$ cat src/rtl/memory_controller.sv
// Single-access controller for a small word-addressed memory unit: registers a request,
// walks the unit through setup/strobe/hold and returns read data on a ready/valid port.
module memory_controller #(
    parameter int STROBE_CYCLES = 1
) (
    input  logic       clk,
    input  logic       rst_n,
    input  logic       req_valid,
    output logic       req_ready,
    input  logic       req_we,
    input  logic [2:0] req_addr,
    input  logic [7:0] req_wdata,
    output logic       rsp_valid,
    input  logic       rsp_ready,
    output logic [7:0] rsp_rdata,
    output logic       mem_op,
    output logic       mem_select,
    output logic [2:0] mem_address,
    output logic [7:0] mem_in_bus,
    input  logic [7:0] mem_out_bus
);

    typedef enum logic [2:0] {IDLE, SETUP, STROBE, HOLD, RESP} state_t;

    localparam logic [3:0] STROBE_LOAD = 4'(STROBE_CYCLES - 1);

    state_t     state_q, state_d;
    logic [3:0] cnt_q, cnt_d;
    logic       ready_q, ready_d;
    logic       op_q, op_d;
    logic [2:0] addr_q, addr_d;
    logic [7:0] wdata_q, wdata_d;
    logic [7:0] rdata_q, rdata_d;

    always_ff @(posedge clk or negedge rst_n) begin
        if (!rst_n) begin
            state_q <= IDLE;
            cnt_q   <= '0;
            ready_q <= 1'b0;
            op_q    <= 1'b0;
            addr_q  <= '0;
            wdata_q <= '0;
            rdata_q <= '0;
        end else begin
            state_q <= state_d;
            cnt_q   <= cnt_d;
            ready_q <= ready_d;
            op_q    <= op_d;
            addr_q  <= addr_d;
            wdata_q <= wdata_d;
            rdata_q <= rdata_d;
        end
    end

    // The request registers double as the memory-side drivers, so they hold between accesses.
    always_comb begin
        state_d = state_q;
        cnt_d   = cnt_q;
        op_d    = op_q;
        addr_d  = addr_q;
        wdata_d = wdata_q;
        rdata_d = rdata_q;

        unique case (state_q)
            IDLE: begin
                if (req_valid && ready_q) begin
                    state_d = SETUP;
                    op_d    = req_we;
                    addr_d  = req_addr;
                    wdata_d = req_wdata;
                end
            end
            SETUP: begin
                state_d = STROBE;
                cnt_d   = STROBE_LOAD;
            end
            STROBE: begin
                if (cnt_q == 4'd0) begin
                    if (op_q) begin
                        state_d = HOLD;
                    end else begin
                        state_d = RESP;
                        rdata_d = mem_out_bus;
                    end
                end else begin
                    cnt_d = cnt_q - 4'd1;
                end
            end
            HOLD: begin
                state_d = IDLE;
            end
            RESP: begin
                if (rsp_ready) begin
                    state_d = IDLE;
                end
            end
            default: begin
                state_d = IDLE;
            end
        endcase

        // Ready rises one edge after settling in IDLE, which spaces accesses and delays the first accept after reset.
        ready_d = (state_q == IDLE) && (state_d == IDLE);
    end

    assign req_ready   = ready_q;
    assign rsp_valid   = (state_q == RESP);
    assign rsp_rdata   = rdata_q;
    assign mem_select  = (state_q == STROBE);
    assign mem_op      = op_q;
    assign mem_address = addr_q;
    assign mem_in_bus  = wdata_q;

endmodule

$ cat config.mk
export PLATFORM = ihp-sg13g2
export DESIGN_NAME = memory_controller
export DESIGN_NICKNAME = d
export VERILOG_FILES = /design/src/rtl/memory_controller.sv
export SDC_FILE = /design/constraint.sdc
export NUM_CORES = 1
export LEC_CHECK = 0
export BUFFER_PORTS_ARGS = -buffer_cell sg13g2_buf_2
export CORE_MARGIN = 20
export CORE_UTILIZATION = 40
export CTS_CLUSTER_DIAMETER = 40
export DETAILED_ROUTE_END_ITERATION = 16
export PLACE_DENSITY = 0.67
export SYNTH_ARGS = -nofsm -noshare
export SYNTH_HDL_FRONTEND = slang
export SYNTH_SLANG_ARGS = --single-unit
$ cat constraint.sdc
create_clock -name clk -period 1.6 [get_ports clk]
set_input_delay 0.32 -clock clk [delete_from_list [all_inputs] [get_ports clk]]
set_output_delay 0.32 -clock clk [all_outputs]
set_load 0.02 [all_outputs]
# After elaboration in Yosys (flattened, before gate mapping)

Index checks and enable logic that the tools add are counted.

Register bits: 28
Bits in latches: 0
RAM bits: 0
Memory bits (read-only): 0
Input port bits: 24
Output and inout bits: 23
Word-level logic and storage cells: 29
Memories kept: 0

Add/subtract/negate cells: 1
Multipliers: 0
Divide/modulo/power cells: 0
$lt $le $gt $ge: 0
Eq/ne operators: 4
Shift-type cells: 0
Multiplexer cells: 7
Bitwise operators: 1
Reductions and logical operators: 9

Operator list:

| cell                  | count |
|---|---|
| $mux W3               | 4 |
| $pmux W3 S4           | 1 |
| $pmux W4 S2           | 1 |
| $logic_not A3 Y1      | 2 |
| $logic_not A4 Y1      | 1 |
| $mux W4               | 1 |
| $reduce_and A2 Y1     | 2 |
| $sub A4 B1 Y4 const B | 1 |
| $eq A3 B1 Y1 const B  | 1 |
| $eq A3 B2 Y1 const B  | 1 |
| $eq A3 B3 Y1 const B  | 1 |
| $reduce_and A3 Y1     | 1 |
| $logic_and A1 B1 Y1   | 2 |
| $ne A2 B2 Y1 const B  | 1 |
| $reduce_bool A2 Y1    | 1 |
| $not A1 Y1            | 1 |

# Logic depth before layout (Yosys ltp)

Gate-level depths: netlist of the first run.

Depth after elaboration: 5
Depth in mapped cells: 6
Depth with buffers taken out: 3

# Least setup slack after synthesis of the first run

No wires, ideal clock.

Kind: reg-to-reg
Start: register state_q[2]
End: register op_q, in the netlist mem_op
Library setup time: 0.119 ns
Data arrival time: 0.765 ns
Data required time: 1.481 ns
Slack: 0.716 ns
Stages on the path, launching flop included: 7
Buffers on the path: 3
Clock period less this slack: 0.884 ns
Path through: dfrbpq_1 > buf_16 > nor3_2 > nand3_1 > buf_4 > buf_16 > mux2_1

Cells in the longest elaborated chain, start to end: 2

Ends and longest elaborated chain:

| item                        | RTL line | source |
|---|---|---|
| from (decl)                 | 27       | `state_t state_q, state_d;` |
| from (signal assigned)      | 45       | `state_q <= state_d;` |
| $logic_not A3 Y1            | 64       | `unique case (state_q)` |
| $reduce_and A2 Y1 (no line) | -        |  |
| to (signal assigned)        | 48       | `op_q <= op_d;` |
| to (decl)                   | 30       | `logic op_q, op_d;` |

Every way passes these cells.
A chain may end at the register's enable or synchronous reset.

# Final worst setup path of the first run

Start: register state_q[0]
End: output port rsp_valid

Cells in the longest elaborated chain, start to end: 1

Ends and longest elaborated chain:

| item         | RTL line | source |
|---|---|---|
| $eq A3 B3 Y1 | 107      | `assign rsp_valid = (state_q == RESP);` |
| to (decl)    | 13       | `output logic rsp_valid,` |

Every way passes these cells.

==> results of run 1 <==
## sequential cells by signal, summed over array words and instances (netlist names)
| name | cells |
|---|---|
| mem_in_bus | 8 |
| rsp_rdata | 8 |
| cnt_q | 4 |
| mem_address | 3 |
| state_q | 3 |
| mem_op | 1 |
| req_ready | 1 |
## per-layer routing
| layer | global-route usage | up-vias |
|---|---|---|
| Metal3 | 0.0747 | 9 |
| Metal5 | 0 | - |
| Metal1 | - | 462 |
| Metal2 | 0.0975 | 405 |
| Metal4 | 0 | 0 |
## area by class of cell
type	count	area, um2	share of cell area
multi-input cells	57	715	0.268
repair buffers	56	490	0.183
flip-flops and latches	28	1370	0.514
inverters	4	21.8	0.00815
clock buffers	5	72.6	0.0272
## final timing paths
kind,endpoint,slack (ns),depth (start not counted),startpoint
max,rsp_valid,0.36,5,state_q[0]
min,state_q[2],0.27,2,rsp_ready
max reg2reg,rsp_rdata[3],0.43,5,state_q[1]
min in group asynchronous,mem_in_bus[3],0.33,1,rst_n
min reg2reg,cnt_q[3],0.31,2,cnt_q[3]
max in group asynchronous,mem_address[0],0.79,3,rst_n
## layout by cell type, fill, tap and decap left out, types with 2 or more instances in the layout
cell	n
sg13g2_nand2b_1	3
sg13g2_nand2_1	2
sg13g2_buf_2	46
sg13g2_nand4_1	3
sg13g2_nor2b_1	3
sg13g2_o21ai_1	5
sg13g2_buf_1	10
sg13g2_mux2_1	20
sg13g2_nand3_1	6
sg13g2_inv_1	4
sg13g2_nor2_1	6
sg13g2_buf_4	5
sg13g2_a21oi_1	2
sg13g2_a21o_1	2
sg13g2_dfrbpq_1	28
## metrics by stage
step           hold slack (ns)  setup slack [ns]
2_1_floorplan            0.275             0.716
3_3_place_gp             0.301             0.518
3_5_place_dp             0.292             0.444
4_1_cts                  0.266             0.359
5_1_grt                  0.259             0.265
6_report                 0.274             0.358
## power by group
part / internal [mW] / switching (mW) / total (mW)
Combinational: 0.394 / 0.407 / 0.801
Clock: 0.116 / 0.139 / 0.254
Sequential: 1.35 / 0.0935 / 1.44
## critical path: stages, from the launching register on
cell and delay [ns]:
sg13g2_dfrbpq_1 0.19, sg13g2_buf_1 0.14, sg13g2_nor2_1 0.14, sg13g2_nand2_1 0.11
sg13g2_inv_1 0.05, sg13g2_buf_2 0.10
## cell families after synthesis
kind of cell,count (synthesis)
buf+inv,8
mux,20
simple gates,27
flops,28
compound gates,10
==> run metrics, run 1 <==
Port Buf Inserts=46; arrival time at the worst endpoint=0.92 ns; post-place instance area=2600 um2; DR top layer=Metal4; Detailed Place HPWL=3250 um; startpoint class of the critical path=register; aggregate global routing overflow=0; run status=finished, final reports clean; final non-filler cell area=2670 um2; number of diodes=0; RSZ-0062 raised after global routing=no; H-Tree Level Count=2; sequential element share of the synthesized area=0.616; Routed WL per cell=26.7 um; effective utilization at floorplan=0.417; peak fanout along the critical path=8; most frequently used flop master after synthesis=sg13g2_dfrbpq_1; transition time at the pin with the least slew margin=0.228 ns; pwr dens=935 nW/um2; number of pins with negative max-slew slack in the final report=0; remaining design rule violation count=0; number of iterations in the first detailed-routing pass=4; post-synthesis cell type with the largest combined area=sg13g2_dfrbpq_1; number of global-route vias before repair=918; die footprint=13100 um2; number of buffers added for setup after CTS=0; multiplexer share of the synthesized area=0.163; number of buffers created by CTS=5; Worst IR Drop VDD=6.53 mV; core footprint=5340 um2; later-pin clock latency in the skew report=0.19 ns; setup_tns=0 ns; final cycle utilization of the critical path=0.776; number of vias per cell after detailed routing=5.84; Routed Wire Length=4000 um; largest net degree at the start of global routing=9; cell types with the highest counts after synthesis=sg13g2_dfrbpq_1, sg13g2_mux2_1, sg13g2_nand3_1, sg13g2_nor2_1, sg13g2_o21ai_1; CP endpoint kind=output pin; total of flip-flops plus latches after synthesis=28; Metal2 routed wirelength after detailed routing=2010 um; detailed-routed wire length on Metal3=1970 um; Final setup violation count=0; synth-to-layout area growth=19.9%; Layout Skew=0.00168 ns; total standard cell area after synthesis=2230 um2; clock-pin slew on the worst setup and hold paths=0.05 ns; headroom to the max-slew limit=0.909; final antenna-violating net count=0; simple-gate portion of the synthesized area=0.112; Hold Crit Class=in -> reg; minimum period implied by the final worst setup slack=1.24 ns; number of synthesis warnings=1; Total Nets Final=176; routed length on Metal4=23 um; pins over their fanout limit=0; share of final-layout standard cells stronger than drive strength 1=0.347; first-pass GRT wire length=5930 um; Final Hold Viols=0; CTS resizes=0; Tapcells=0; number of violations of the max-capacitance limit=0; cell types occupying the most area after synthesis=sg13g2_dfrbpq_1, sg13g2_mux2_1, sg13g2_buf_16; placed cell count=145; critical path data required time=1.28 ns; RD Place Congestion=0.484; synthesized area per cell=24.0 um2; synthesized-area fraction occupied by ao, oa, aoi and oai cells=0.0464; number of DRC markers after the initial detailed-route iteration=48; library cell with the highest instance count after synthesis=sg13g2_dfrbpq_1; Max Freq=805 MHz; leakage power of the design=181 nW; horizontal die dimension=115 um; # IOs=47; gr usage total=0.0424; cell row count=19; CP Class=reg -> out; TritonCTS clock tree=done; synthesized-area fraction occupied by xor and xnor cells=0; count of cell types in the netlist=19; Net Count, Synth=117; total number of clock tree sinks=28; combinational family with the most area after synthesis=multiplexers; post-synth top area share=0.616; via total after detailed routing=876; total power draw=2.50 mW; die height=115 um; clock root buffer=sg13g2_buf_4; post-cts hold buffer count=0; number of antenna violations at the first check in global routing=0; number of instances in the synthesized netlist=93; Fill cells=312; number of buffers on the longest clock path=2; non-filler instance count after layout=150; final core occ=0.500
(Power assumes the default switching activity.)
==> run 2: changes to the inputs <==
--- a/config.mk
+++ b/config.mk
@@ -5,12 +5,13 @@
 export SDC_FILE = /design/constraint.sdc
 export NUM_CORES = 1
 export LEC_CHECK = 0
+export ABC_AREA = 1
 export BUFFER_PORTS_ARGS = -buffer_cell sg13g2_buf_2
 export CORE_MARGIN = 20
 export CORE_UTILIZATION = 40
 export CTS_CLUSTER_DIAMETER = 40
 export DETAILED_ROUTE_END_ITERATION = 16
-export PLACE_DENSITY = 0.67
+export PLACE_DENSITY = 0.7
 export SYNTH_ARGS = -nofsm -noshare
 export SYNTH_HDL_FRONTEND = slang
 export SYNTH_SLANG_ARGS = --single-unit
==> constraint.sdc (replaced) <==
create_clock -name clk -period 1.1 [get_ports clk]
set_input_delay 0.22 -clock clk [delete_from_list [all_inputs] [get_ports clk]]
set_output_delay 0.22 -clock clk [all_outputs]
set_load 0.02 [all_outputs]
==> run 2 against run 1 <==
Final cell count grew 17%. Flip-flop and latch count stayed put. Routed wire length rose by 5.8%. Count of clock-buffer cells in the layout is the same. Worst hold slack worse by 0.082 ns. Cell area is 2.9% higher. Sequential share of layout area is 1.4 points lower. Combinational power is 62% higher. Total power grew 54%. Sequential power rose by 52%. Core utilization grew 4.6 points. Clock power is 45% higher.
==> run metrics, run 2 <==
RD Place Congestion=0.545 (was 0.484); horizontal die dimension=114 um (was 115 um); Max Freq=963 MHz; number of violations of the max-capacitance limit=0 (unchanged); peak per-stage delay on the critical path=0.24 ns (was 0.19 ns); number of buffers on the longest clock path=2 (unchanged); die height=114 um (was 115 um); largest net degree at the start of global routing=9 (unchanged); gr usage total=0.0476 (was 0.0424); Routed WL per cell=24.2 um (was 26.7 um); number of diodes=0 (unchanged); later-pin clock latency in the skew report=0.20 ns (was 0.19 ns); synth-to-layout area growth=25.0% (was 19.9%); switch share=0.287 (was 0.256); final cycle utilization of the critical path=0.944; # IOs=47 (unchanged); pins over their fanout limit=0 (unchanged); transition time at the pin with the least slew margin=0.224 ns (was 0.228 ns); remaining design rule violation count=0 (unchanged); non-filler instance count after layout=175 (was 150); Final Hold Viols=0 (unchanged); Crit path top cell by count=sg13g2_buf_2; setup_tns=0 ns (unchanged); post-cts hold buffer count=0 (unchanged); clock-pin slew on the worst setup and hold paths=0.05 ns (about the same); effective utilization at floorplan=0.437 (was 0.417); Final setup violation count=0 (unchanged); origin of the critical flop-to-flop path=state_q[1] (unchanged); number of antenna violations at the first check in global routing=0 (unchanged); number of iterations in the first detailed-routing pass=4 (unchanged); Comb pwr share=0.336 (was 0.321); placed cell count=169 (was 145); routed length on Metal4=27 um (was 23 um); Detailed Place HPWL=3540 um (was 3250 um); library cell with the highest instance count after synthesis=sg13g2_nand2_1 (was sg13g2_dfrbpq_1); Routed Wire Length=4230 um (was 4000 um); via total after detailed routing=950 (was 876); sequential element share of the synthesized area=0.624 (was 0.616); RSZ-0062 raised after global routing=no (unchanged); clock root buffer=sg13g2_buf_4 (unchanged); Sequential Power Share=0.568 (was 0.577); post-route setup slack=0.0612 ns (was 0.358 ns); post-synth top area share=0.624 (was 0.616); Metal2 routed wirelength after detailed routing=2020 um (was 2010 um); number of DRC markers after the initial detailed-route iteration=35 (was 48); Total Nets Final=201 (was 176); startpoint class of the critical path=register (unchanged); Layout Skew=0.00376 ns (was 0.00168 ns); startpoint of the most critical setup path=state_q[1] (was state_q[0]); worst hold path startpoint=mem_out_bus[3] (was rsp_ready); arrival time at the worst endpoint=0.82 ns (was 0.92 ns); peak fanout along the critical path=4 (was 8); Hold Crit Class=in -> reg (unchanged); commonest non-fill, non-tap cell in the layout=sg13g2_buf_2 (unchanged); post-synthesis cell type with the largest combined area=sg13g2_dfrbpq_1 (unchanged); cell with the biggest individual delay on the critical path=sg13g2_dfrbpq_1 (unchanged); Worst IR Drop VDD=7.63 mV (was 6.53 mV); cell types with the highest counts after synthesis=sg13g2_nand2_1, sg13g2_dfrbpq_1, sg13g2_mux2_1, sg13g2_nand3_1 (was sg13g2_dfrbpq_1, sg13g2_mux2_1, sg13g2_nand3_1, sg13g2_nor2_1, sg13g2_o21ai_1); number of global-route vias before repair=1024 (was 918); pwr dens=1400 nW/um2 (was 935 nW/um2); total number of clock tree sinks=28 (unchanged); number of vias per cell after detailed routing=5.43 (was 5.84); detailed-routed wire length on Metal3=2180 um (was 1970 um); number of synthesis warnings=1 (unchanged); total standard cell area after synthesis=2200 um2 (was 2230 um2); proportion of power drawn by the clock network=0.095 (was 0.102); number of buffers created by CTS=5 (unchanged); CP Class=reg -> out (unchanged); minimum period implied by the final worst setup slack=1.04 ns; leakage power of the design=159 nW (was 181 nW); top library cells by usage in the layout, fill and taps aside=sg13g2_buf_2, sg13g2_nand2_1, sg13g2_dfrbpq_1 (was sg13g2_buf_2, sg13g2_dfrbpq_1, sg13g2_mux2_1); chain of cells forming the critical path=inv_4 -> nor3_2 -> buf_2 -> buf_2 (was buf_1 -> nor2_1 -> nand2_1 -> inv_1 -> buf_2); cell family with the largest share of critical-path delay=buffers and inverters (unchanged); CP endpoint kind=output pin (unchanged); total of flip-flops plus latches after synthesis=28 (unchanged); H-Tree Level Count=2 (unchanged); share of final-layout standard cells stronger than drive strength 1=0.349 (was 0.347); Tapcells=0 (unchanged); total power draw=3.85 mW (was 2.50 mW); Port Buf Inserts=46 (unchanged); final antenna-violating net count=0 (unchanged); most frequently used flop master after synthesis=sg13g2_dfrbpq_1 (unchanged); critical path data required time=0.88 ns (was 1.28 ns); Crit path buffers/inverters=3 (unchanged); Fill cells=283 (was 312); number of instances in the synthesized netlist=117 (was 93); run status=finished, final reports clean (unchanged); synthesized area per cell=18.8 um2 (was 24.0 um2); cell types occupying the most area after synthesis=sg13g2_dfrbpq_1, sg13g2_nand2_1, sg13g2_mux2_1 (was sg13g2_dfrbpq_1, sg13g2_mux2_1, sg13g2_buf_16); Net Count, Synth=141 (was 117); internal power=2.75 mW (was 1.86 mW); core footprint=5030 um2 (was 5340 um2); headroom to the max-slew limit=0.911 (was 0.909); number of pins with negative max-slew slack in the final report=0 (unchanged); first-pass GRT wire length=6500 um (was 5930 um); sw power=1.11 mW (was 639 uW); count of cell types in the netlist=17 (was 19); die footprint=13000 um2 (was 13100 um2); TritonCTS clock tree=done (unchanged); worst hold margin=0.192 ns (was 0.274 ns); cell row count=18 (was 19); pre-CTS worst setup slack=0.0715 ns (was 0.444 ns); aggregate global routing overflow=0 (unchanged)
-- run 2: changes by cell type in the layout (fill, tap and decap cells not counted), sizes merged, moves of 2 or more --
| cell | before | now |
|---|---|---|
| mux2 | 20 | 11 |
| o21ai | 5 | 2 |
| nand2 | 2 | 32 |
| nand3 | 6 | 9 |
| a21oi | 2 | 4 |
| nand4 | 3 | 0 |
| a21o | 2 | 0 |
| nor3 | 2 | 6 |
| inv | 4 | 10 |
| nor2b | 3 | 0 |
| nor2 | 6 | 9 |
-- run 2: layer usage --
metal,share of wire,global-route usage,vias to the layer above
Metal4,0.0064,0,2
Metal1,-,-,517
Metal2,0.48,0.109,422
Metal3,0.51,0.0843,9
Metal5,0.0026,0,-
-- run 2: cell families after synthesis --
kind of cell	count (synthesis)	synth area share
mux	11	0.0908
buf+inv	13	0.0413
compound gates	6	0.0248
xor+xnor	1	0.00661
flops	28	0.624
simple gates	58	0.212
-- run 2: cell type report --
class	instances	area (um2)	share of cell area
Sequential cell	28	1370	0.499
Inverter	10	65.3	0.0238
Timing Repair Buffer	56	497	0.181
Clock buffer	5	72.6	0.0264
Multi-Input combinational cell	76	740	0.269
-- run 2: stage by stage --
stage,util,cell area (um2)
finish,0.546,2750
detailed placement,0.528,2660
global placement,0.528,2660
floorplan,-,2200
CTS,0.543,2730
global route,0.546,2750
-- run 2: power groups by stage --
| stage | Sequential (mW) | Combinational (mW) | Clock [mW] |
|---|---|---|---|
| floorplan | 2.40 | 0.588 | 0 |
| global placement | 2.20 | 1.27 | 0 |
| detailed placement | 2.21 | 1.30 | 0 |
| CTS | 2.20 | 1.30 | 0.381 |
| global route | 2.23 | 1.42 | 0.415 |
| finish | 2.19 | 1.30 | 0.368 |
-- run 2: path summary, 6_finish.rpt --
| check | slack [ns] | depth (start not counted) | endpoint |
|---|---|---|---|
| setup reg to reg | 0.11 | 4 | mem_address[2] |
| min in group asynchronous | 0.26 | 1 | mem_in_bus[5] |
| setup / recovery | 0.06 | 4 | mem_select |
| hold reg to reg | 0.29 | 2 | rsp_rdata[4] |
| hold / removal | 0.19 | 3 | rsp_rdata[3] |
| max in group asynchronous | 0.55 | 2 | rsp_rdata[2] |
-- run 2: timing repair --
| action | in CTS | in global routing |
|---|---|---|
| gates resized for setup | 0 | 3 |
| setup buffers | 0 | 1 |
| setup endpoints to repair | 0 | 17 |
-- run 2: worst min-delay path: cells and delay by family --
family	cells	cell delay (ns)
AND/OR/NAND/NOR	2	0.08
buffers and inverters	1	0.06
